This run uses the ASAP7 PDK with modified .lib files. The gates' delay, capacitance and power values were changed, so the results differ from those of the original ASAP7. The other PDK files (.lef, .gds, wire RC) are unchanged.

### config.mk
export PLATFORM = asap7
export DESIGN_NAME = eig_seq_ctrl_flat
export DESIGN_NICKNAME = d
export VERILOG_FILES = /design/src/rtl/eig_seq_ctrl_if.sv /design/src/rtl/eig_seq_ctrl.sv /design/src/flat_wrapper.sv
export SDC_FILE = /design/constraint.sdc
export NUM_CORES = 1
export LEC_CHECK = 0
export ABC_AREA = 1
export BUFFER_PORTS_ARGS = -buffer_cell BUFx2_ASAP7_75t_R
export CORE_AREA = 2 2 12 12.2
export CORNER = TC
export DETAILED_ROUTE_END_ITERATION = 12
export DIE_AREA = 0 0 14 14.2
export PLACE_DENSITY = 0.8
export SLEW_MARGIN = 20
export SYNTH_ARGS = -nofsm -noshare
export SYNTH_HDL_FRONTEND = slang
export SYNTH_SLANG_ARGS = --single-unit
export TC_NLDM_LIB_FILES = /design/modified/asap7sc7p5t_AO_RVT_TT_nldm_211120.lib /design/modified/asap7sc7p5t_INVBUF_RVT_TT_nldm_220122.lib /design/modified/asap7sc7p5t_OA_RVT_TT_nldm_211120.lib /design/modified/asap7sc7p5t_SIMPLE_RVT_TT_nldm_211120.lib /design/modified/asap7sc7p5t_SEQ_RVT_TT_nldm_220123.lib
### constraint.sdc
# times in ps, capacitances in fF
create_clock -name clk_i -period 375 [get_ports clk_i]
set_clock_uncertainty 10 [all_clocks]
set_input_delay 75 -clock clk_i [delete_from_list [all_inputs] [get_ports clk_i]]
set_output_delay 75 -clock clk_i [all_outputs]
set_load 0.5 [all_outputs]
### src/rtl/eig_seq_ctrl_if.sv
// Handshake/bus bundle between the eigen-solver sequencer, eig_core and the output loader.
// master: the side driving start/core/loader status; slave: the sequencer itself.
interface eig_seq_ctrl_if;
   localparam int unsigned WORD_W = 32;
   localparam int unsigned MODE_W = 3;

   logic              calc_start;
   logic              core_busy;
   logic [WORD_W-1:0] core_kappa;
   logic [WORD_W-1:0] core_inv_kappa;
   logic [MODE_W-1:0] core_regime;
   logic              ol_busy;

   logic              ol_start;
   logic [MODE_W-1:0] ol_mode;
   logic [WORD_W-1:0] ol_word_a;
   logic [WORD_W-1:0] ol_word_b;
   logic              res_valid;
   logic              seq_busy;
   logic              err_overrun;
   logic              err_timeout;

   modport master (
      output calc_start, core_busy, core_kappa, core_inv_kappa, core_regime, ol_busy,
      input  ol_start, ol_mode, ol_word_a, ol_word_b, res_valid, seq_busy,
             err_overrun, err_timeout
   );

   modport slave (
      input  calc_start, core_busy, core_kappa, core_inv_kappa, core_regime, ol_busy,
      output ol_start, ol_mode, ol_word_a, ol_word_b, res_valid, seq_busy,
             err_overrun, err_timeout
   );
endinterface

### src/rtl/eig_seq_ctrl.sv
// Sequencer: start -> wait for eig_core -> capture result -> launch output loader.
// Optional wait-state timeout with ABORT is enabled by defining EIG_SEQ_TIMEOUT_EN.
module eig_seq_ctrl #(
   parameter int unsigned TIMEOUT_CYC = 1024
) (
   input logic            clk_i,
   input logic            rst_i,
   eig_seq_ctrl_if.slave  seq_if
);
   localparam int unsigned WORD_W = 32;
   localparam int unsigned MODE_W = 3;
   localparam int unsigned CNT_W  = 16;

   if (TIMEOUT_CYC < 2 || TIMEOUT_CYC > 65535) begin : g_bad_timeout_cyc
      $error("eig_seq_ctrl: TIMEOUT_CYC must be within 2..65535");
   end

   typedef enum logic [2:0] {
      S_IDLE    = 3'd0,
      S_ARM     = 3'd1,
      S_RUN     = 3'd2,
      S_LAUNCH  = 3'd3,
      S_OL_WAIT = 3'd4,
      S_OL_DONE = 3'd5,
      S_ABORT   = 3'd6
   } state_e;

   state_e              state_q, state_d;
   logic [WORD_W-1:0]   word_a_q, word_a_d;
   logic [WORD_W-1:0]   word_b_q, word_b_d;
   logic [MODE_W-1:0]   mode_q, mode_d;
   logic                ol_start_q, ol_start_d;
   logic                res_valid_q, res_valid_d;
   logic                seq_busy_q, seq_busy_d;
   logic                err_overrun_q, err_overrun_d;
   logic                timeout_hit_c;

`ifdef EIG_SEQ_TIMEOUT_EN
   logic [CNT_W-1:0]    cnt_q, cnt_d;
   logic                err_timeout_q, err_timeout_d;
   logic                cnt_run_c;

   // Timeout fires when this cycle would be the TIMEOUT_CYC-th spent in the wait state
   always_comb begin
      cnt_run_c     = (state_q == S_ARM) || (state_q == S_RUN) ||
                      (state_q == S_OL_WAIT) || (state_q == S_OL_DONE);
      timeout_hit_c = cnt_run_c &&
                      ((17'(cnt_q) + 17'd1) >= 17'(TIMEOUT_CYC));
   end

   always_comb begin
      cnt_d         = cnt_q;
      err_timeout_d = err_timeout_q;
      if (state_d != state_q) begin
         cnt_d = '0;
      end else if (cnt_run_c) begin
         cnt_d = cnt_q + CNT_W'(1);
      end
      if (state_d == S_ABORT) begin
         err_timeout_d = 1'b1;
      end
   end

   always_ff @(posedge clk_i) begin
      if (rst_i) begin
         cnt_q         <= '0;
         err_timeout_q <= 1'b0;
      end else begin
         cnt_q         <= cnt_d;
         err_timeout_q <= err_timeout_d;
      end
   end

   assign seq_if.err_timeout = err_timeout_q;
`else
   assign timeout_hit_c      = 1'b0;
   assign seq_if.err_timeout = 1'b0;
`endif

   // Next-state and registered-output decode
   always_comb begin
      state_d       = state_q;
      word_a_d      = word_a_q;
      word_b_d      = word_b_q;
      mode_d        = mode_q;
      ol_start_d    = 1'b0;
      res_valid_d   = 1'b0;
      err_overrun_d = err_overrun_q;

      // A start while busy (including the cycle that returns to IDLE) is dropped
      if (seq_if.calc_start && seq_busy_q) begin
         err_overrun_d = 1'b1;
      end

      unique case (state_q)
         S_IDLE: begin
            if (seq_if.calc_start) begin
               state_d = S_ARM;
            end
         end
         S_ARM: begin
            if (seq_if.core_busy) begin
               state_d = S_RUN;
            end else if (timeout_hit_c) begin
               state_d = S_ABORT;
            end
         end
         S_RUN: begin
            if (!seq_if.core_busy) begin
               word_a_d    = seq_if.core_kappa;
               word_b_d    = seq_if.core_inv_kappa;
               mode_d      = seq_if.core_regime;
               res_valid_d = 1'b1;
               state_d     = S_LAUNCH;
            end else if (timeout_hit_c) begin
               state_d = S_ABORT;
            end
         end
         S_LAUNCH: begin
            if (!seq_if.ol_busy) begin
               ol_start_d = 1'b1;
               state_d    = S_OL_WAIT;
            end
         end
         S_OL_WAIT: begin
            if (seq_if.ol_busy) begin
               state_d = S_OL_DONE;
            end else if (timeout_hit_c) begin
               state_d = S_ABORT;
            end
         end
         S_OL_DONE: begin
            if (!seq_if.ol_busy) begin
               state_d = S_IDLE;
            end else if (timeout_hit_c) begin
               state_d = S_ABORT;
            end
         end
         S_ABORT: begin
            state_d = S_IDLE;
         end
         default: begin
            state_d = S_IDLE;
         end
      endcase

      seq_busy_d = (state_d != S_IDLE);
   end

   always_ff @(posedge clk_i) begin
      if (rst_i) begin
         state_q       <= S_IDLE;
         word_a_q      <= '0;
         word_b_q      <= '0;
         mode_q        <= '0;
         ol_start_q    <= 1'b0;
         res_valid_q   <= 1'b0;
         seq_busy_q    <= 1'b0;
         err_overrun_q <= 1'b0;
      end else begin
         state_q       <= state_d;
         word_a_q      <= word_a_d;
         word_b_q      <= word_b_d;
         mode_q        <= mode_d;
         ol_start_q    <= ol_start_d;
         res_valid_q   <= res_valid_d;
         seq_busy_q    <= seq_busy_d;
         err_overrun_q <= err_overrun_d;
      end
   end

   assign seq_if.ol_start    = ol_start_q;
   assign seq_if.ol_mode     = mode_q;
   assign seq_if.ol_word_a   = word_a_q;
   assign seq_if.ol_word_b   = word_b_q;
   assign seq_if.res_valid   = res_valid_q;
   assign seq_if.seq_busy    = seq_busy_q;
   assign seq_if.err_overrun = err_overrun_q;
endmodule

### src/flat_wrapper.sv
// flat-port wrapper written by rule: the top's interface ports become plain ports
module eig_seq_ctrl_flat 
#(
   parameter int unsigned TIMEOUT_CYC = 1024
)
  (clk_i, rst_i, seq_if_calc_start, seq_if_core_busy, seq_if_core_kappa, seq_if_core_inv_kappa, seq_if_core_regime, seq_if_ol_busy, seq_if_ol_start, seq_if_ol_mode, seq_if_ol_word_a, seq_if_ol_word_b, seq_if_res_valid, seq_if_seq_busy, seq_if_err_overrun, seq_if_err_timeout);
  eig_seq_ctrl_if seq_if_i ();
  input logic clk_i;
  input logic rst_i;
  input wire logic [$bits(seq_if_i.calc_start)-1:0] seq_if_calc_start;
  input wire logic [$bits(seq_if_i.core_busy)-1:0] seq_if_core_busy;
  input wire logic [$bits(seq_if_i.core_kappa)-1:0] seq_if_core_kappa;
  input wire logic [$bits(seq_if_i.core_inv_kappa)-1:0] seq_if_core_inv_kappa;
  input wire logic [$bits(seq_if_i.core_regime)-1:0] seq_if_core_regime;
  input wire logic [$bits(seq_if_i.ol_busy)-1:0] seq_if_ol_busy;
  output wire logic [$bits(seq_if_i.ol_start)-1:0] seq_if_ol_start;
  output wire logic [$bits(seq_if_i.ol_mode)-1:0] seq_if_ol_mode;
  output wire logic [$bits(seq_if_i.ol_word_a)-1:0] seq_if_ol_word_a;
  output wire logic [$bits(seq_if_i.ol_word_b)-1:0] seq_if_ol_word_b;
  output wire logic [$bits(seq_if_i.res_valid)-1:0] seq_if_res_valid;
  output wire logic [$bits(seq_if_i.seq_busy)-1:0] seq_if_seq_busy;
  output wire logic [$bits(seq_if_i.err_overrun)-1:0] seq_if_err_overrun;
  output wire logic [$bits(seq_if_i.err_timeout)-1:0] seq_if_err_timeout;
  assign seq_if_i.calc_start = seq_if_calc_start;
  assign seq_if_i.core_busy = seq_if_core_busy;
  assign seq_if_i.core_kappa = seq_if_core_kappa;
  assign seq_if_i.core_inv_kappa = seq_if_core_inv_kappa;
  assign seq_if_i.core_regime = seq_if_core_regime;
  assign seq_if_i.ol_busy = seq_if_ol_busy;
  assign seq_if_ol_start = seq_if_i.ol_start;
  assign seq_if_ol_mode = seq_if_i.ol_mode;
  assign seq_if_ol_word_a = seq_if_i.ol_word_a;
  assign seq_if_ol_word_b = seq_if_i.ol_word_b;
  assign seq_if_res_valid = seq_if_i.res_valid;
  assign seq_if_seq_busy = seq_if_i.seq_busy;
  assign seq_if_err_overrun = seq_if_i.err_overrun;
  assign seq_if_err_timeout = seq_if_i.err_timeout;
  eig_seq_ctrl #(.TIMEOUT_CYC(TIMEOUT_CYC)) u_core (.clk_i(clk_i), .rst_i(rst_i), .seq_if(seq_if_i));
endmodule
### asap7_excerpts/config.mk
# Excerpt of asap7/config.mk
# The design's config.mk overrides what is set with ?=.
export DONT_USE_CELLS          = *x1p*_ASAP7* *xp*_ASAP7*
export DONT_USE_CELLS          += SDF* ICG*
export IO_PLACER_H             ?= M4
export IO_PLACER_V             ?= M5
export PLACE_DENSITY ?= 0.60
export MIN_ROUTING_LAYER       ?= M2
export MIN_CLK_ROUTING_LAYER   ?= M4
export MAX_ROUTING_LAYER       ?= M7
### asap7_excerpts/tech.lef
# Excerpt of asap7/lef/asap7_tech_1x_201209.lef
LAYER M2
  TYPE ROUTING ;
  DIRECTION HORIZONTAL ;
  WIDTH 0.018 ;
  PITCH 0.045 0.036 ;
END M2
LAYER M3
  TYPE ROUTING ;
  DIRECTION VERTICAL ;
  PITCH 0.036 ;
  WIDTH 0.018 ;
END M3
LAYER M4
  TYPE ROUTING ;
  DIRECTION HORIZONTAL ;
  PITCH 0.048 ;
  WIDTH 0.024 ;
END M4
LAYER M5
  TYPE ROUTING ;
  DIRECTION VERTICAL ;
  PITCH 0.048 ;
  WIDTH 0.024 ;
END M5
LAYER M6
  TYPE ROUTING ;
  DIRECTION HORIZONTAL ;
  PITCH 0.064 ;
  WIDTH 0.032 ;
END M6
LAYER M7
  TYPE ROUTING ;
  DIRECTION VERTICAL ;
  PITCH 0.064 ;
  WIDTH 0.032 ;
  TYPE ROUTING ;
  DIRECTION VERTICAL ;
END M7
# Excerpt of asap7/lef/asap7sc7p5t_28_R_1x_220121a.lef
SITE asap7sc7p5t
  CLASS CORE ;
  SIZE 0.054 BY 0.270 ;
END asap7sc7p5t
### asap7_excerpts/setRC.tcl
# Excerpt of asap7/setRC.tcl
# kohm/um and fF/um, for estimates until the routed wires are extracted.
set_layer_rc -layer M2 -resistance 4.62311E-02 -capacitance 1.84542E-01
set_layer_rc -layer M3 -resistance 3.63251E-02 -capacitance 1.53955E-01
set_layer_rc -layer M4 -resistance 2.03083E-02 -capacitance 1.89434E-01
set_layer_rc -layer M5 -resistance 1.93005E-02 -capacitance 1.71593E-01
set_layer_rc -layer M6 -resistance 1.18619E-02 -capacitance 1.76146E-01
set_layer_rc -layer M7 -resistance 1.25311E-02 -capacitance 1.47030E-01
set_wire_rc -signal -resistance 3.23151E-02 -capacitance 1.73323E-01
set_wire_rc -clock -resistance 5.13971E-02 -capacitance 1.44549E-01
### asap7_excerpts/modified/cells.lib
/* modified .lib (not the original values) */
/* Excerpt of the modified library that the flow read. Cells: for some kinds of gate, the type with
   the most instances after synthesis (run 1). It also covers part of the worst setup path after
   synthesis (run 1). Some of that path's arcs have their delay table, with only the index points
   near the path's slews and loads. Of an arc's conditions, only those that set its delay on the
   path are kept. The other tables are samples, cut to their first index points. Units and nominal
   conditions, the same in each file, are given once. Other cells, attributes and tables are
   omitted. */
/* /design/modified/asap7sc7p5t_AO_RVT_TT_nldm_211120.lib (modified) */
library (asap7sc7p5t_AO_RVT_TT_nldm_211120) {
  delay_model : table_lookup;
  capacitive_load_unit (1,ff);
  leakage_power_unit : "1pW";
  time_unit : "1ps";
  voltage_unit : "1V";
  nom_voltage : 0.7;
  lu_table_template (delay_template_7x7_x1) {
    variable_1 : input_net_transition;
    variable_2 : total_output_net_capacitance;
  }
  power_lut_template (power_template_7x7_x1) {
    variable_1 : input_transition_time;
    variable_2 : total_output_net_capacitance;
  }
  cell (AOI21x1_ASAP7_75t_R) {
    area : 0.11664;
    leakage_power () {
      value : 177.743;
    }
    pin (Y) {
      direction : output;
      function : "(!A1 * !B) + (!A2 * !B)";
      max_capacitance : 23.04;
      timing () {
        related_pin : "B";
        timing_sense : negative_unate;
        timing_type : combinational;
        when : "(A1 * !A2)";
        cell_rise (delay_template_7x7_x1) {
          index_1 ("5, 10, 20, 40");
          index_2 ("0.36, 0.72, 1.44");
          values ( \
            "11.7947, 13.77, 17.6474", \
            "13.8083, 15.7505, 19.6983", \
            "17.5233, 19.94, 24.017", \
            "22.5624, 25.6878, 31.2117" \
          );
        }
      }
      internal_power () {
        related_pin : "B";
        when : "(!A1 * !A2)";
        rise_power (power_template_7x7_x1) {
          index_1 ("5, 10");
          index_2 ("0.36, 0.72, 1.44");
          values ( \
            "0.35512, 0.360646, 0.367388", \
            "0.347077, 0.353949, 0.360167" \
          );
        }
      }
    }
    pin (A1) {
      direction : input;
      capacitance : 1.17927;
      rise_capacitance : 1.16476;
      fall_capacitance : 1.17927;
    }
    pin (A2) {
      direction : input;
      capacitance : 1.02109;
      rise_capacitance : 1.02109;
      fall_capacitance : 1.02021;
    }
    pin (B) {
      direction : input;
      capacitance : 1.20243;
      rise_capacitance : 1.20243;
      fall_capacitance : 1.20034;
    }
  }
}
/* /design/modified/asap7sc7p5t_INVBUF_RVT_TT_nldm_220122.lib (modified) */
library (asap7sc7p5t_INVBUF_RVT_TT_nldm_211120) {
  lu_table_template (delay_template_7x7_x1) {
    variable_1 : input_net_transition;
    variable_2 : total_output_net_capacitance;
  }
  cell (BUFx12f_ASAP7_75t_R) {
    area : 0.26244;
    leakage_power () {
      value : 1743.5;
    }
    pin (Y) {
      direction : output;
      function : "A";
      max_capacitance : 368.64;
      timing () {
        related_pin : "A";
        timing_sense : positive_unate;
        timing_type : combinational;
        cell_rise (delay_template_7x7_x1) {
          index_1 ("40, 80, 160");
          index_2 ("5.76, 11.52");
          values ( \
            "22.3052, 24.6551", \
            "28.2601, 30.708", \
            "36.1161, 38.7874" \
          );
        }
      }
    }
    pin (A) {
      direction : input;
      capacitance : 2.34288;
      rise_capacitance : 2.34288;
      fall_capacitance : 2.34141;
    }
  }
  cell (INVx1_ASAP7_75t_R) {
    area : 0.04374;
    leakage_power () {
      value : 113.573;
    }
    pin (Y) {
      direction : output;
      function : "!A";
      max_capacitance : 46.08;
    }
    pin (A) {
      direction : input;
      capacitance : 0.657124;
      rise_capacitance : 0.657124;
      fall_capacitance : 0.656826;
    }
  }
  cell (INVx4_ASAP7_75t_R) {
    area : 0.08748;
    pin (Y) {
      direction : output;
      function : "!A";
      max_capacitance : 184.32;
      timing () {
        related_pin : "A";
        timing_sense : negative_unate;
        timing_type : combinational;
        cell_fall (delay_template_7x7_x1) {
          index_1 ("20, 40, 80, 160");
          index_2 ("2.88, 5.76");
          values ( \
            "13.5624, 18.2855", \
            "17.7626, 24.367", \
            "23.1234, 32.2647", \
            "29.8493, 42.3597" \
          );
        }
      }
    }
    pin (A) {
      direction : input;
      capacitance : 2.47664;
      rise_capacitance : 2.47627;
      fall_capacitance : 2.47664;
    }
  }
}
/* /design/modified/asap7sc7p5t_OA_RVT_TT_nldm_211120.lib (modified) */
library (asap7sc7p5t_OA_RVT_TT_nldm_211120) {
  lu_table_template (delay_template_7x7_x1) {
    variable_1 : input_net_transition;
    variable_2 : total_output_net_capacitance;
  }
  power_lut_template (power_template_7x7_x1) {
    variable_1 : input_transition_time;
    variable_2 : total_output_net_capacitance;
  }
  cell (OAI21x1_ASAP7_75t_R) {
    area : 0.11664;
    leakage_power () {
      value : 320.795;
    }
    pin (Y) {
      direction : output;
      function : "(!A1 * !A2) + (!B)";
      max_capacitance : 46.08;
      timing () {
        related_pin : "A2";
        timing_sense : negative_unate;
        timing_type : combinational;
        cell_fall (delay_template_7x7_x1) {
          index_1 ("10, 20, 40");
          index_2 ("0.72, 1.44");
          values ( \
            "12.17, 14.973", \
            "14.7884, 17.9525", \
            "18.7026, 22.5247" \
          );
        }
      }
      internal_power () {
        related_pin : "B";
        when : "(!A1 * A2)";
        rise_power (power_template_7x7_x1) {
          index_1 ("5, 10, 20");
          index_2 ("0.72, 1.44, 2.88");
          values ( \
            "0.408019, 0.412402, 0.419443", \
            "0.396134, 0.404071, 0.406956", \
            "0.39097, 0.393289, 0.402439" \
          );
        }
      }
    }
    pin (A1) {
      direction : input;
      capacitance : 1.24589;
      rise_capacitance : 1.24589;
      fall_capacitance : 1.2287;
    }
    pin (A2) {
      direction : input;
      capacitance : 1.0668;
      rise_capacitance : 1.0668;
      fall_capacitance : 1.06671;
    }
    pin (B) {
      direction : input;
      capacitance : 1.40077;
      rise_capacitance : 1.39838;
      fall_capacitance : 1.40077;
    }
  }
}
/* /design/modified/asap7sc7p5t_SIMPLE_RVT_TT_nldm_211120.lib (modified) */
library (asap7sc7p5t_SIMPLE_RVT_TT_nldm_211120) {
  lu_table_template (delay_template_7x7_x1) {
    variable_1 : input_net_transition;
    variable_2 : total_output_net_capacitance;
  }
  cell (AND2x2_ASAP7_75t_R) {
    area : 0.08748;
    leakage_power () {
      value : 414.907;
    }
    pin (Y) {
      direction : output;
      function : "(A * B)";
      max_capacitance : 92.16;
      timing () {
        related_pin : "A";
        timing_sense : positive_unate;
        timing_type : combinational;
        cell_rise (delay_template_7x7_x1) {
          index_1 ("5, 10");
          index_2 ("1.44, 2.88");
          values ( \
            "22.1724, 26.261", \
            "23.5545, 27.6308" \
          );
        }
      }
    }
    pin (A) {
      direction : input;
      capacitance : 0.425327;
      rise_capacitance : 0.425327;
      fall_capacitance : 0.413691;
    }
    pin (B) {
      direction : input;
      capacitance : 0.463163;
      rise_capacitance : 0.462902;
      fall_capacitance : 0.463163;
    }
  }
  cell (NAND2x1_ASAP7_75t_R) {
    area : 0.08748;
    leakage_power () {
      value : 154.188;
    }
    pin (Y) {
      direction : output;
      function : "(!A) + (!B)";
      max_capacitance : 46.08;
    }
    pin (A) {
      direction : input;
      capacitance : 0.831754;
      rise_capacitance : 0.831754;
      fall_capacitance : 0.801336;
    }
    pin (B) {
      direction : input;
      capacitance : 0.831878;
      rise_capacitance : 0.830628;
      fall_capacitance : 0.831878;
    }
  }
  cell (NAND2x2_ASAP7_75t_R) {
    area : 0.1458;
    pin (Y) {
      direction : output;
      function : "(!A) + (!B)";
      max_capacitance : 92.16;
      timing () {
        related_pin : "B";
        timing_sense : negative_unate;
        timing_type : combinational;
        cell_rise (delay_template_7x7_x1) {
          index_1 ("20, 40");
          index_2 ("2.88, 5.76, 11.52");
          values ( \
            "21.3183, 28.7298, 43.2786", \
            "28.5345, 37.9034, 52.9349" \
          );
        }
      }
    }
    pin (A) {
      direction : input;
      capacitance : 1.61452;
      rise_capacitance : 1.61452;
      fall_capacitance : 1.55193;
    }
    pin (B) {
      direction : input;
      capacitance : 1.7132;
      rise_capacitance : 1.71204;
      fall_capacitance : 1.7132;
    }
  }
  cell (NOR2x1_ASAP7_75t_R) {
    area : 0.08748;
    leakage_power () {
      value : 114.067;
    }
    pin (Y) {
      direction : output;
      function : "(!A * !B)";
      max_capacitance : 46.08;
    }
    pin (A) {
      direction : input;
      capacitance : 1.01137;
      rise_capacitance : 0.97338;
      fall_capacitance : 1.01137;
    }
    pin (B) {
      direction : input;
      capacitance : 1.02735;
      rise_capacitance : 1.02735;
      fall_capacitance : 1.02486;
    }
  }
  cell (NOR2x2_ASAP7_75t_R) {
    area : 0.1458;
    pin (Y) {
      direction : output;
      function : "(!A * !B)";
      max_capacitance : 92.16;
      timing () {
        related_pin : "A";
        timing_sense : negative_unate;
        timing_type : combinational;
        cell_fall (delay_template_7x7_x1) {
          index_1 ("10, 20, 40");
          index_2 ("2.88, 5.76");
          values ( \
            "16.2614, 22.3325", \
            "20.6968, 26.7944", \
            "27.607, 35.2722" \
          );
        }
      }
    }
    pin (A) {
      direction : input;
      capacitance : 1.9501;
      rise_capacitance : 1.88127;
      fall_capacitance : 1.9501;
    }
    pin (B) {
      direction : input;
      capacitance : 2.07134;
      rise_capacitance : 2.07134;
      fall_capacitance : 2.06396;
    }
  }
  cell (OR3x1_ASAP7_75t_R) {
    area : 0.08748;
    leakage_power () {
      value : 150.155;
    }
    pin (Y) {
      direction : output;
      function : "(A) + (B) + (C)";
      max_capacitance : 46.08;
      timing () {
        related_pin : "A";
        timing_sense : positive_unate;
        timing_type : combinational;
        cell_rise (delay_template_7x7_x1) {
          index_1 ("5, 10");
          index_2 ("0.72, 1.44");
          values ( \
            "11.309, 13.9102", \
            "12.7333, 15.3297" \
          );
        }
      }
    }
    pin (A) {
      direction : input;
      capacitance : 0.544188;
      rise_capacitance : 0.544188;
      fall_capacitance : 0.542259;
    }
    pin (B) {
      direction : input;
      capacitance : 0.508817;
      rise_capacitance : 0.498404;
      fall_capacitance : 0.508817;
    }
    pin (C) {
      direction : input;
      capacitance : 0.50908;
      rise_capacitance : 0.497695;
      fall_capacitance : 0.50908;
    }
  }
  cell (TIELOx1_ASAP7_75t_R) {
    area : 0.04374;
    leakage_power () {
      value : 3.7913;
    }
    pin (L) {
      direction : output;
      function : "0";
    }
  }
}
/* /design/modified/asap7sc7p5t_SEQ_RVT_TT_nldm_220123.lib (modified) */
library (asap7sc7p5t_SEQ_RVT_TT_nldm_220123) {
  lu_table_template (delay_template_7x7) {
    variable_1 : input_net_transition;
    variable_2 : total_output_net_capacitance;
  }
  power_lut_template (passive_power_template_7x1) {
    variable_1 : input_transition_time;
  }
  cell (DFFHQNx1_ASAP7_75t_R) {
    area : 0.2916;
    leakage_power () {
      value : 383.661;
    }
    pin (QN) {
      direction : output;
      function : "IQN";
      max_capacitance : 46.08;
      timing () {
        related_pin : "CLK";
        timing_sense : non_unate;
        timing_type : rising_edge;
        cell_rise (delay_template_7x7) {
          index_1 ("5, 10");
          index_2 ("1.44, 2.88, 5.76, 11.52");
          values ( \
            "62.1102, 71.6339, 87.603, 115.965", \
            "64.1876, 73.7134, 89.6803, 118.042" \
          );
        }
      }
    }
    pin (CLK) {
      direction : input;
      capacitance : 0.569683;
      rise_capacitance : 0.56936;
      fall_capacitance : 0.569683;
      internal_power () {
        when : "(!D * !QN)";
        fall_power (passive_power_template_7x1) {
          index_1 ("5, 10");
          values ( \
            "0.711558, 0.707302" \
          );
        }
      }
    }
    pin (D) {
      direction : input;
      capacitance : 0.670586;
      rise_capacitance : 0.670586;
      fall_capacitance : 0.666847;
    }
    ff (IQN,IQNN) {
      clocked_on : "CLK";
      next_state : "!D";
    }
  }
}
Results with the modified .lib:
# --- Word-level counts from Yosys, hierarchy flattened ---
# Index checks and enable logic that the tools add are counted.
word_totals:
  reg_bits: 74
  latchBits: 0
  mem_bits_rw: 0
  rom_bits: 0
  out_inout_bits: 72
  wordCells: 31
  mem_count: 0
op_classes:
  add_sub_neg: 0
  mul: 0
  div_mod_pow: 0
  magnitude_cmp: 0
  eq_ne: 5
  n_shift: 0
  n_mux: 9
  n_bitwise: 3
  reduce_logical: 6
op_table:
  columns: ["cell", "n"]
  rows:
  - ["$mux W3", 6]
  - ["$pmux W3 S6", 1]
  - ["$eq A3 B2 Y1 const B", 2]
  - ["$eq A3 B3 Y1 const B", 2]
  - ["$reduce_or A2 Y1", 2]
  - ["$eq A3 B1 Y1 const B", 1]
  - ["$logic_not A3 Y1", 1]
  - ["$not A1 Y1", 3]
  - ["$reduce_bool A3 Y1", 1]
  - ["$mux W1", 2]
  - ["$reduce_and A2 Y1", 1]
  - ["$logic_and A1 B1 Y1", 1]

# --- Depth between registers and ports, before layout ---
# Gate-level depths: netlist (run 1).
logic_depth:
  depth_word: 3
  ltp_mapped: 7
  mapped_depth_nobuf: 6

# --- Worst setup path after synthesis (run 1) ---
# No wires, ideal clock.
synth_path:
  path_type: "register to register"
  from: "reg u_core.state_q[1]"
  to: "reg u_core.word_b_q[11], in the netlist u_core.seq_if.ol_word_b[11]"
  arrival_time_ps: 254.0
  required_time_ps: 339.7
  slack_ps: 85.7
  path_stages_with_launch: 8
  n_path_buf: 1
  synth_period_minus_slack_ps: 289.3
  cell_sequence: "DFFHQNx1 > INVx4 > NAND2x2 > NOR2x2 > INVx8 > BUFx12f > OAI21x1 > AOI21x1"
synth_between:
  elab_chain_len: 2
synth_lines:
  columns: ["element", "line_no", "rtl"]
  rows:
  - ["start, declared", "eig_seq_ctrl.sv:28", "state_e state_q, state_d;"]
  - ["start signal, assigned", "eig_seq_ctrl.sv:161", "state_q <= state_d;"]
  - ["$eq A3 B2 Y1", "eig_seq_ctrl.sv:95", "unique case (state_q)"]
  - ["$reduce_and A2 Y1 (no source line)", null, null]
  - ["end signal, assigned", "eig_seq_ctrl.sv:163", "word_b_q <= word_b_d;"]
  - ["end, declared", "eig_seq_ctrl.sv:30", "logic [WORD_W-1:0] word_b_q, word_b_d;"]
# Every way passes these cells.
# A chain may end at the register's enable or synchronous reset.

# --- Worst setup path after layout (run 1) ---
layout_path:
  from: "reg u_core.state_q[1]"
  to: "reg u_core.word_a_q[16], in the netlist u_core.seq_if.ol_word_a[16]"
layout_between:
  elab_chain_len: 2
layout_lines:
  columns: ["element", "line_no", "rtl"]
  rows:
  - ["$eq A3 B2 Y1", "eig_seq_ctrl.sv:95", null]
  - ["$reduce_and A2 Y1 (no source line)", null, null]
  - ["end signal, assigned", "eig_seq_ctrl.sv:162", "word_a_q <= word_a_d;"]
  - ["end, declared", "eig_seq_ctrl.sv:29", "logic [WORD_W-1:0] word_a_q, word_a_d;"]
# Every way passes these cells.

# --- Cells and area after synthesis (run 1), for the excerpt's cell types ---
synth_cell_usage:
  columns: ["cell", "n", "total_area_um2"]
  rows:
  - ["DFFHQNx1", 74, 21.578]
  - ["INVx1", 74, 3.237]
  - ["AOI21x1", 69, 8.048]
  - ["OAI21x1", 68, 7.932]
  - ["BUFx12f", 13, 3.412]
  - ["NAND2x1", 6, 0.525]
  - ["OR3x1", 4, 0.350]
  - ["AND2x2", 3, 0.262]
  - ["NAND2x2", 2, 0.292]
  - ["INVx4", 2, 0.175]
  - ["NOR2x1", 2, 0.175]
  - ["NOR2x2", 1, 0.146]
  - ["TIELOx1", 1, 0.044]
  - ["other types (13)", 19, 2.552]
  - ["total", 338, 48.726]

# --- Cell delays on the worst setup path before layout (run 1) ---
# No wires, ideal clock.
synth_path_start:
  path_type: "register to register"
  launch_clk_at_ps: 0.0
synth_path_arcs:
  columns: ["cell", "arc", "edge_in_out", "input_slew_ps", "load_cap_fF", "cell_delay_ps", "out_arrival_ps"]
  rows:
  - ["DFFHQNx1", "CLK->QN", "rise->rise", 0.0, 4.86, 80.6, 80.6]
  - ["INVx4", "A->Y", "rise->fall", 64.1, 3.59, 23.0, 103.5]
  - ["NAND2x2", "B->Y", "fall->rise", 26.5, 3.08, 24.2, 127.8]
  - ["NOR2x2", "A->Y", "rise->fall", 37.6, 5.35, 33.2, 161.0]
  - ["INVx8", "A->Y", "fall->rise", 36.5, 18.74, 34.0, 194.9]
  - ["BUFx12f", "A->Y", "rise->rise", 41.9, 11.48, 24.9, 219.9]
  - ["OAI21x1", "A2->Y", "rise->fall", 13.3, 1.20, 15.0, 234.8]
  - ["AOI21x1", "B->Y", "fall->rise", 19.0, 0.67, 19.2, 254.0]
synth_path_end:
  arrival_time_ps: 254.0
  required_time_ps: 339.7
  slack_ps: 85.7

Results with the modified .lib:
==> results of run 1 <==
metrics by stage:
step,hold slack [ps],power (uW),cells,utilization (%),setup WS (ps)
global route,16.2,624,549,58.6,14.6
finish,22.1,607,549,58.6,24.2
CTS,18.6,612,549,58.6,38.1
detailed placement,59.2,448,536,57.5,46.2
floorplan,56.4,418,338,-,85.7
global placement,58.3,447,536,57.5,51.8
state kept, by name (all words and copies together), names as in the netlist:
signal,flops
u_core.seq_if.ol_word_a,32
u_core.seq_if.ol_start,1
u_core.seq_if.err_overrun,1
u_core.seq_if.res_valid,1
u_core.seq_if.ol_mode,3
u_core.seq_if.ol_word_b,32
u_core.state_q,3
u_core.seq_if.seq_busy,1
layer usage:
layer  wire [um]  up-vias  track usage (%)
M7             0        -                0
M1             -     1327                -
M2           326     1537             11.6
M4           173       86             5.38
M6             0        0                0
M3           394      213             10.6
M5            91        2             3.81
power breakdown:
group / leakage [uW] / internal (uW) / switching (uW) / total, uW
Sequential: 0.0272 / 314 / 9.80 / 324
Clock: 0.00269 / 92.4 / 80.7 / 173
Combinational: 0.0679 / 63.1 / 46.6 / 110
cell type report:
class / instances / share of cell area, %
tap: 74 / 3.71
inverter: 78 / 6.24
clock buffer: 13 / 1.98
timing repair buffer: 148 / 19.3
sequential: 74 / 37.1
tie: 1 / 0.0752
multi-input combinational: 161 / 31.6
how the worst min path moves through the flow:
| stage | end | startpoint | slack (ps) | cells after the start |
|---|---|---|---|---|
| after global routing | u_core.state_q[1]$_SDFF_PP0_ | rst_i | 16 | 2 |
| after detailed placement | u_core.seq_if.ol_word_b[16]$_SDFFE_PP0P_ | u_core.seq_if.ol_word_b[16]$_SDFFE_PP0P_ | 59 | 1 |
| after CTS | u_core.state_q[1]$_SDFF_PP0_ | rst_i | 19 | 2 |
| after floorplan | u_core.seq_if.ol_word_b[11]$_SDFFE_PP0P_ | u_core.seq_if.ol_word_b[11]$_SDFFE_PP0P_ | 56 | 1 |
| after global placement | u_core.seq_if.ol_mode[1]$_SDFFE_PP0P_ | u_core.seq_if.ol_mode[1]$_SDFFE_PP0P_ | 58 | 1 |
| final | u_core.state_q[1]$_SDFF_PP0_ | rst_i | 22 | 2 |
cells by family (layout without fill, tap and decap cells):
kind of cell / count (synthesis) / after routing / share of synthesized area (%)
other: 1 / 1 / 0.0898
buffers and inverters: 102 / 239 / 17.8
AND/OR/NAND/NOR: 23 / 23 / 4.82
flip-flops: 74 / 74 / 44.3
AO/OA/AOI/OAI: 138 / 138 / 33.0
cell usage after synthesis, types with 2 or more instances:
library cell	instances	area [um^2]
BUFx6f	6	0.875
NOR2x1	2	0.175
BUFx12f	13	3.41
AOI21x1	69	8.05
AND2x2	3	0.262
DFFHQNx1	74	21.6
OAI21x1	68	7.93
BUFx2	2	0.146
INVx1	74	3.24
OR3x1	4	0.350
NAND2x1	6	0.525
INVx4	2	0.175
NAND2x2	2	0.292
critical path, cell delays in order, from the launching register on:
cell	delay [ps]
DFFHQNx1	95
INVx4	24
NAND2x2	26
NOR2x2	34
INVx8	20
BUFx10	37
OAI21x1	31
AOI21x1	26
==> impl_metrics.env, run 1 <==
export IMPL_status="finished, final reports clean"
export IMPL_grt_pass1_wl_um=1580
export IMPL_clock_sinks=74
export IMPL_drc=0
export IMPL_avgSynthCellArea_um2=0.144
export IMPL_numCtsBuffers=9
export IMPL_hold_viol=0
export IMPL_hp_class="in2reg"
export IMPL_post_cts_setup_buffer_count=0
export IMPL_tritoncts="built"
export IMPL_areaGrowthSynthToFinish_pct=19.5
export IMPL_critPathLaunchType="register"
export IMPL_power_density_nw_per_um2=10400
export IMPL_placed_cell_area_um2=57.1
export IMPL_finalCriticalPeriod_ps=351
export IMPL_die_h_um=14.2
export IMPL_grt_max_degree=66
export IMPL_cp_max_fo=65
export IMPL_clockBufferDepth=2
export IMPL_arrival_ps=378
export IMPL_dr_total_vias=3165
export IMPL_crit_required_ps=402
export IMPL_finalSetupViolations=0
export IMPL_post_drt_wl_per_cell_um=1.79
export IMPL_n_fill_cell=546
export IMPL_worstMarginPinSlew_ps=112
export IMPL_crit_path_end_kind="register"
export IMPL_async_flop_share_pct=0
export IMPL_slew_headroom_pct=65.0
export IMPL_clockRootBuffer="BUFx2"
export IMPL_firstDrtPassIters=2
export IMPL_fin_area_um2=58.2
export IMPL_path_clk_slew_ps=32
export IMPL_ff2ff_path_depth=7
export IMPL_grt_pass1_vias=3201
export IMPL_drt_iter0_drc=89
export IMPL_ys_seq_area_share_pct=44.3
export IMPL_rows=37
export IMPL_r2r_start="u_core.state_q[1]$_SDFF_PP0_"
export IMPL_diodes=0
export IMPL_cp_startpoint="u_core.state_q[1]$_SDFF_PP0_"
export IMPL_rsz0062_at_grt="false"
export IMPL_die_x_um=14
export IMPL_report_final_slew_viol_count=0
export IMPL_multi_input_area_um2=18.4
export IMPL_grt_use_total_pct=6.27
export IMPL_synth_seq_cells=74
export IMPL_area_sequential_um2=21.6
export IMPL_clk_latency_ps=56
export IMPL_num_io_pins=144
export IMPL_synthCells=338
export IMPL_final_cell_mix="BUFx2 (151), INVx1 (74), DFFHQNx1 (74)"
export IMPL_rrSetupSlack_ps=24
export IMPL_hpwl_um=829
export IMPL_drt_total_wl_um=985
export IMPL_die_area_um2=199
export IMPL_path_class="reg2reg"
export IMPL_cts_resized=0
export IMPL_initial_core_util_pct=49.1
export IMPL_final_antenna_net_count=0
export IMPL_layout_drive_gt1_share_pct=36.2
export IMPL_netlist_area_um2=48.7
export IMPL_ir_drop_mv=3.60
export IMPL_ys_types=26
export IMPL_cts_hold_buf=0
export IMPL_finalSetupTns_ps=0
export IMPL_layout_commonest_cell="BUFx2"
export IMPL_htreeDepth=3
export IMPL_place_gp_congestion=0.532
export IMPL_max_freq_mhz=2850
export IMPL_p_leak_uw=0.0978
export IMPL_maxCapViolCount=0
export IMPL_reg2reg_to="u_core.seq_if.ol_word_a[16]$_SDFFE_PP0P_"
export IMPL_via_per_inst=5.77
export IMPL_core_um2=99.3
export IMPL_portBuffers=142
export IMPL_grt_overflow=0
export IMPL_fin_crit_sh_pct=93.5
export IMPL_synth_fp_nets=410
export IMPL_crit_end="u_core.seq_if.ol_word_a[16]$_SDFFE_PP0P_"
export IMPL_nets=545
export IMPL_yosys_warnings=1
export IMPL_synth_ff_type="DFFHQNx1"
Power figures use the tool's default switching activity.
==> run 2: changes to the inputs <==
--- a/config.mk
+++ b/config.mk
@@ -13,2 +13,3 @@
 export DIE_AREA = 0 0 14 14.2
+export HOLD_SLACK_MARGIN = 6.0
 export PLACE_DENSITY = 0.8
==> constraint.sdc (replaced) <==
# times in ps, capacitances in fF
create_clock -name clk_i -period 375 [get_ports clk_i]
set_clock_uncertainty 10 [all_clocks]
set_input_delay 37.5 -clock clk_i [delete_from_list [all_inputs] [get_ports clk_i]]
set_output_delay 37.5 -clock clk_i [all_outputs]
set_load 0.5 [all_outputs]
Results with the modified .lib:
==> run 2 against run 1 <==
  * Design area grew 19%
  * Largest power group unchanged
  * Global-route usage grew 0.86 points
  * Flip-flop and latch count is the same
  * Register-to-register slack gained 8 ps
  * Non-clock buffer count grew 140
  * Sequential power is essentially flat
  * Clock power grew 31%
==> impl_metrics.env, run 2 (same netlist as run 1, synthesis figures left out) <==
export IMPL_status="finished, final reports clean"
export IMPL_drt_total_wl_um=1190
export IMPL_die_h_um=14.2
export IMPL_post_drt_wl_per_cell_um=1.73
export IMPL_grt_use_total_pct=7.13
export IMPL_place_gp_congestion=0.539
export IMPL_crit_required_ps=406
export IMPL_via_per_inst=5.60
export IMPL_holdPathEnd="u_core.seq_if.ol_start$_SDFF_PP0_"
export IMPL_clock_sinks=74
export IMPL_ff2ff_path_depth=7
export IMPL_diodes=0
export IMPL_portBuffers=142
export IMPL_num_io_pins=144
export IMPL_hold_viol=0
export IMPL_finalSetupTns_ps=0
export IMPL_clockRootBuffer="BUFx2"
export IMPL_path_class="reg2reg"
export IMPL_switching_share_pct=21.7
export IMPL_power_density_nw_per_um2=10200
export IMPL_crit_path_end_kind="register"
export IMPL_grt_pass1_wl_um=1810
export IMPL_critPathLaunchType="register"
export IMPL_ir_drop_mv=4.00
export IMPL_report_final_slew_viol_count=0
export IMPL_initial_core_util_pct=49.1
export IMPL_p_int_uw=553
export IMPL_reg2reg_to="u_core.seq_if.ol_word_a[25]$_SDFFE_PP0P_"
export IMPL_pwr_share_comb_pct=22.0
export IMPL_holdCritStartpoint="seq_if_ol_busy"
export IMPL_path_clk_slew_ps=33
export IMPL_slew_headroom_pct=72.7
export IMPL_max_freq_mhz=2920
export IMPL_rrSetupSlack_ps=33
export IMPL_hp_class="in2reg"
export IMPL_n_fill_cell=459
export IMPL_grt_pass1_vias=3732
export IMPL_die_x_um=14
export IMPL_numCtsBuffers=9
export IMPL_maxCapViolCount=0
export IMPL_hpwl_um=838
export IMPL_final_antenna_net_count=0
export IMPL_r2r_start="u_core.state_q[1]$_SDFF_PP0_"
export IMPL_total_power_uw=706
export IMPL_areaGrowthSynthToFinish_pct=42.3
export IMPL_core_um2=99.3
export IMPL_grt_overflow=0
export IMPL_layout_drive_gt1_share_pct=51.0
export IMPL_rows=37
export IMPL_worstMarginPinSlew_ps=87.5
export IMPL_htreeDepth=3
export IMPL_power_switching_uw=153
export IMPL_sequentialPowerShare_pct=45.9
export IMPL_arrival_ps=373
export IMPL_final_cell_mix="BUFx2 (290), INVx1 (74), DFFHQNx1 (74)"
export IMPL_drt_iter0_drc=96
export IMPL_drc=0
export IMPL_cp_max_fo=36
export IMPL_finalCriticalPeriod_ps=342
export IMPL_die_area_um2=199
export IMPL_clockBufferDepth=2
export IMPL_p_clk_share_pct=32.1
export IMPL_tritoncts="built"
export IMPL_firstDrtPassIters=4
export IMPL_p_leak_uw=0.123
export IMPL_nets=685
export IMPL_cts_resized=0
export IMPL_grt_max_degree=37
export IMPL_clk_latency_ps=58
export IMPL_dr_total_vias=3874
export IMPL_holdPathStages=4
export IMPL_rsz0062_at_grt="false"
export IMPL_layout_commonest_cell="BUFx2"
export IMPL_fin_crit_sh_pct=91.3
export IMPL_finalSetupViolations=0
run 2: changes by cell type in the layout (fill, tap and decap cells not counted), sizes merged:
cell,delta
INV,+1
BUF,+142
run 2: power by group through the flow:
stage | combinational [uW] | sequential, uW | clock (uW)
2_1_floorplan | 81.4 | 336 | 0
3_3_place_gp | 112 | 337 | 0
3_5_place_dp | 113 | 338 | 0
4_1_cts | 147 | 324 | 229
5_1_grt | 162 | 325 | 237
6_report | 155 | 324 | 227
run 2: final cells by class:
type	count	area [um^2]	share of cell area (%)
clock inverters	1	0.0729	0.105
inverters	78	3.63	5.24
repair buffers	288	21.9	31.5
flip-flops and latches	74	21.6	31.1
multi-input cells	161	18.4	26.6
well taps	74	2.16	3.11
clock buffers	15	1.57	2.27
tie cells	1	0.0437	0.0631
run 2: stage by stage:
| stage | util [%] | instance area (um^2) | hold slack [ps] | setup WS (ps) | cells |
|---|---|---|---|---|---|
| after floorplan | - | 48.7 | 25.4 | 85.7 | 338 |
| after global placement | 58.0 | 57.5 | 50.5 | 51.2 | 537 |
| after detailed placement | 58.0 | 57.5 | 51.1 | 44.9 | 537 |
| after CTS | 67.8 | 67.3 | -9.78 | 38.9 | 664 |
| after global routing | 69.8 | 69.3 | 11.7 | 20.5 | 692 |
| final | 69.8 | 69.3 | 14.6 | 32.5 | 692 |
run 2: per-layer routing:
layer  track usage (%)  up-vias  wire [um]
M7                   0        -          0
M6                   0        0          0
M5                3.09        0         76
M4                4.92       79        164
M3                14.0      230        562
M2                13.1     1955        389
M1                   -     1610          -
run 2: repair_timing:
action,4_1_cts,5_1_grt
hold buffers,111,28
setup buffers,0,0
hold endpoints to repair,72,16
run 2: worst max-delay path, stage by stage, from the launching register on:
cell      delay [ps]
DFFHQNx1          94
INVx4             24
NAND2x2           25
NOR2x2            34
INVx8             34
BUFx24            35
OAI21x1           24
AOI21x1           26
run 2: how the worst max path moves through the flow:
stage	from	endpoint	slack, ps	cells after the start
after floorplan	u_core.state_q[1]$_SDFF_PP0_	u_core.seq_if.ol_word_b[11]$_SDFFE_PP0P_	86	7
after global placement	u_core.state_q[1]$_SDFF_PP0_	u_core.seq_if.ol_word_b[0]$_SDFFE_PP0P_	51	7
after detailed placement	u_core.state_q[1]$_SDFF_PP0_	u_core.seq_if.ol_word_a[7]$_SDFFE_PP0P_	45	7
after CTS	u_core.state_q[1]$_SDFF_PP0_	u_core.seq_if.ol_word_a[25]$_SDFFE_PP0P_	39	7
after global routing	u_core.state_q[1]$_SDFF_PP0_	u_core.seq_if.ol_word_a[25]$_SDFFE_PP0P_	20	7
final	u_core.state_q[1]$_SDFF_PP0_	u_core.seq_if.ol_word_a[25]$_SDFFE_PP0P_	33	7
==> run 3: changes to the inputs <==
CORE_AREA = 1 1 11 11.2   (was 2 2 12 12.2)
DIE_AREA = 0 0 12 12.2   (was 0 0 14 14.2)
RECOVER_POWER = 25   (was default)
Results with the modified .lib:
==> run 3 against run 2 <==
  * Core utilization up 0.54 points
  * First-iteration DRC count down 79%
  * Hold slack worse by 0.23 ps
  * Critical path type unchanged
==> impl_metrics.env, run 3 (same netlist as run 1, synthesis figures left out) <==
export IMPL_layout_drive_gt1_share_pct=51.4
export IMPL_numCtsBuffers=9
export IMPL_final_cell_mix="BUFx2 (291), INVx1 (74), DFFHQNx1 (74)"
export IMPL_drt_iter0_drc=20
export IMPL_cp_max_fo=18
export IMPL_grt_pass1_vias=3971
export IMPL_fin_crit_sh_pct=90.5
export IMPL_rows=37
export IMPL_drt_total_wl_um=1070
export IMPL_holdPathStages=4
export IMPL_critPathLaunchType="register"
export IMPL_path_clk_slew_ps=36
export IMPL_status="finished, final reports clean"
export IMPL_initial_core_util_pct=49.1
export IMPL_worstMarginPinSlew_ps=104
export IMPL_slew_headroom_pct=67.6
export IMPL_m2_length_um=365
export IMPL_die_area_um2=146
export IMPL_clockBufferDepth=2
export IMPL_nets=690
export IMPL_crit_required_ps=406
export IMPL_areaGrowthSynthToFinish_pct=43.4
export IMPL_place_ws_ps=48.0
export IMPL_finalCriticalPeriod_ps=339
export IMPL_arrival_ps=370
export IMPL_maxCapViolCount=0
export IMPL_dr_total_vias=3868
export IMPL_clk_latency_ps=58
export IMPL_die_x_um=12
export IMPL_max_freq_mhz=2950
export IMPL_crit_path_end_kind="register"
export IMPL_grt_pass1_wl_um=1710
export IMPL_clockRootBuffer="BUFx2"
export IMPL_portBuffers=142
export IMPL_wl_m4_um=100
export IMPL_core_um2=99.3
export IMPL_die_h_um=12.2
export IMPL_report_final_slew_viol_count=0
export IMPL_hpwl_um=703
export IMPL_top_layer_used="M5"
export IMPL_grt_overflow=0
export IMPL_num_io_pins=144
export IMPL_final_antenna_net_count=0
export IMPL_finalSetupViolations=0
export IMPL_fin_ws_ps=35.6
export IMPL_grt_use_total_pct=8.81
export IMPL_rsz0062_at_grt="false"
export IMPL_diodes=0
export IMPL_ff2ff_path_depth=7
export IMPL_finalSetupTns_ps=0
export IMPL_layout_commonest_cell="BUFx2"
export IMPL_post_drt_wl_per_cell_um=1.53
export IMPL_place_gp_congestion=0.530
export IMPL_clock_sinks=74
export IMPL_whs_ps=14.4
export IMPL_power_density_nw_per_um2=10800
export IMPL_grt_max_degree=28
export IMPL_total_power_uw=757
export IMPL_hp_class="in2reg"
export IMPL_p_leak_uw=0.124
export IMPL_via_per_inst=5.55
export IMPL_path_class="reg2reg"
export IMPL_wl_m3_um=532
export IMPL_drc=0
export IMPL_post_cts_setup_buffer_count=0
export IMPL_firstDrtPassIters=3
export IMPL_hold_viol=0
export IMPL_tritoncts="built"
export IMPL_htreeDepth=3
export IMPL_ir_drop_mv=5.84
-- run 3: cell types whose count changed in the layout (fill, tap and decap cells not counted), sizes merged --
| cell | before | now |
|---|---|---|
| BUF | 303 | 307 |
| INV | 79 | 80 |
-- run 3: per-stage QoR --
step	util [%]	instance area (um^2)	std cells
floorplan	-	48.7	338
global placement	58.1	57.7	542
detailed placement	58.1	57.7	542
CTS	68.5	68.0	671
global route	70.4	69.9	697
finish	70.4	69.9	697
-- run 3: power by group --
group / total [uW] / internal (uW) / switching (uW)
combinational: 155 / 101 / 54.2
sequential: 324 / 314 / 10.0
clock: 278 / 182 / 95.8
total: 757 / 597 / 160
-- run 3: timing repair --
action / in CTS / in global routing
gates resized for setup: 0 / 0
hold buffers: 113 / 26
endpoints found under the hold margin: 72 / 15
-- run 3: final timing paths --
check	to	slack, ps	from
max	u_core.seq_if.ol_word_b[21]$_SDFFE_PP0P_	36	u_core.state_q[1]$_SDFF_PP0_
min	u_core.seq_if.ol_start$_SDFF_PP0_	14	seq_if_ol_busy
max reg2reg	u_core.seq_if.ol_word_b[21]$_SDFFE_PP0P_	36	u_core.state_q[1]$_SDFF_PP0_
min reg2reg	u_core.seq_if.ol_word_b[29]$_SDFFE_PP0P_	57	u_core.seq_if.ol_word_b[29]$_SDFFE_PP0P_
-- run 3: routing by layer --
metal | global-route usage (%) | up-vias
M7 | 0 | -
M6 | 0 | 0
M5 | 4.24 | 0
M4 | 4.14 | 81
M3 | 17.7 | 221
M2 | 17.2 | 1946
M1 | - | 1620
-- run 3: critical path, cell delays in order (launching register included) --
cell and delay, ps:
DFFHQNx1 95, INVx4 24, NAND2x2 25, NOR2x2 34
INVx8 36, BUFx3 41, OAI21x1 24, AOI21x1 27
-- run 3: cell type report --
type | count | area, um^2
clock inverters | 2 | 0.146
repair buffers | 293 | 22.0
flip-flops and latches | 74 | 21.6
well taps | 74 | 2.16
tie cells | 1 | 0.0437
inverters | 78 | 3.63
fillers | 448 | 29.4
multi-input cells | 161 | 18.4
clock buffers | 14 | 1.91
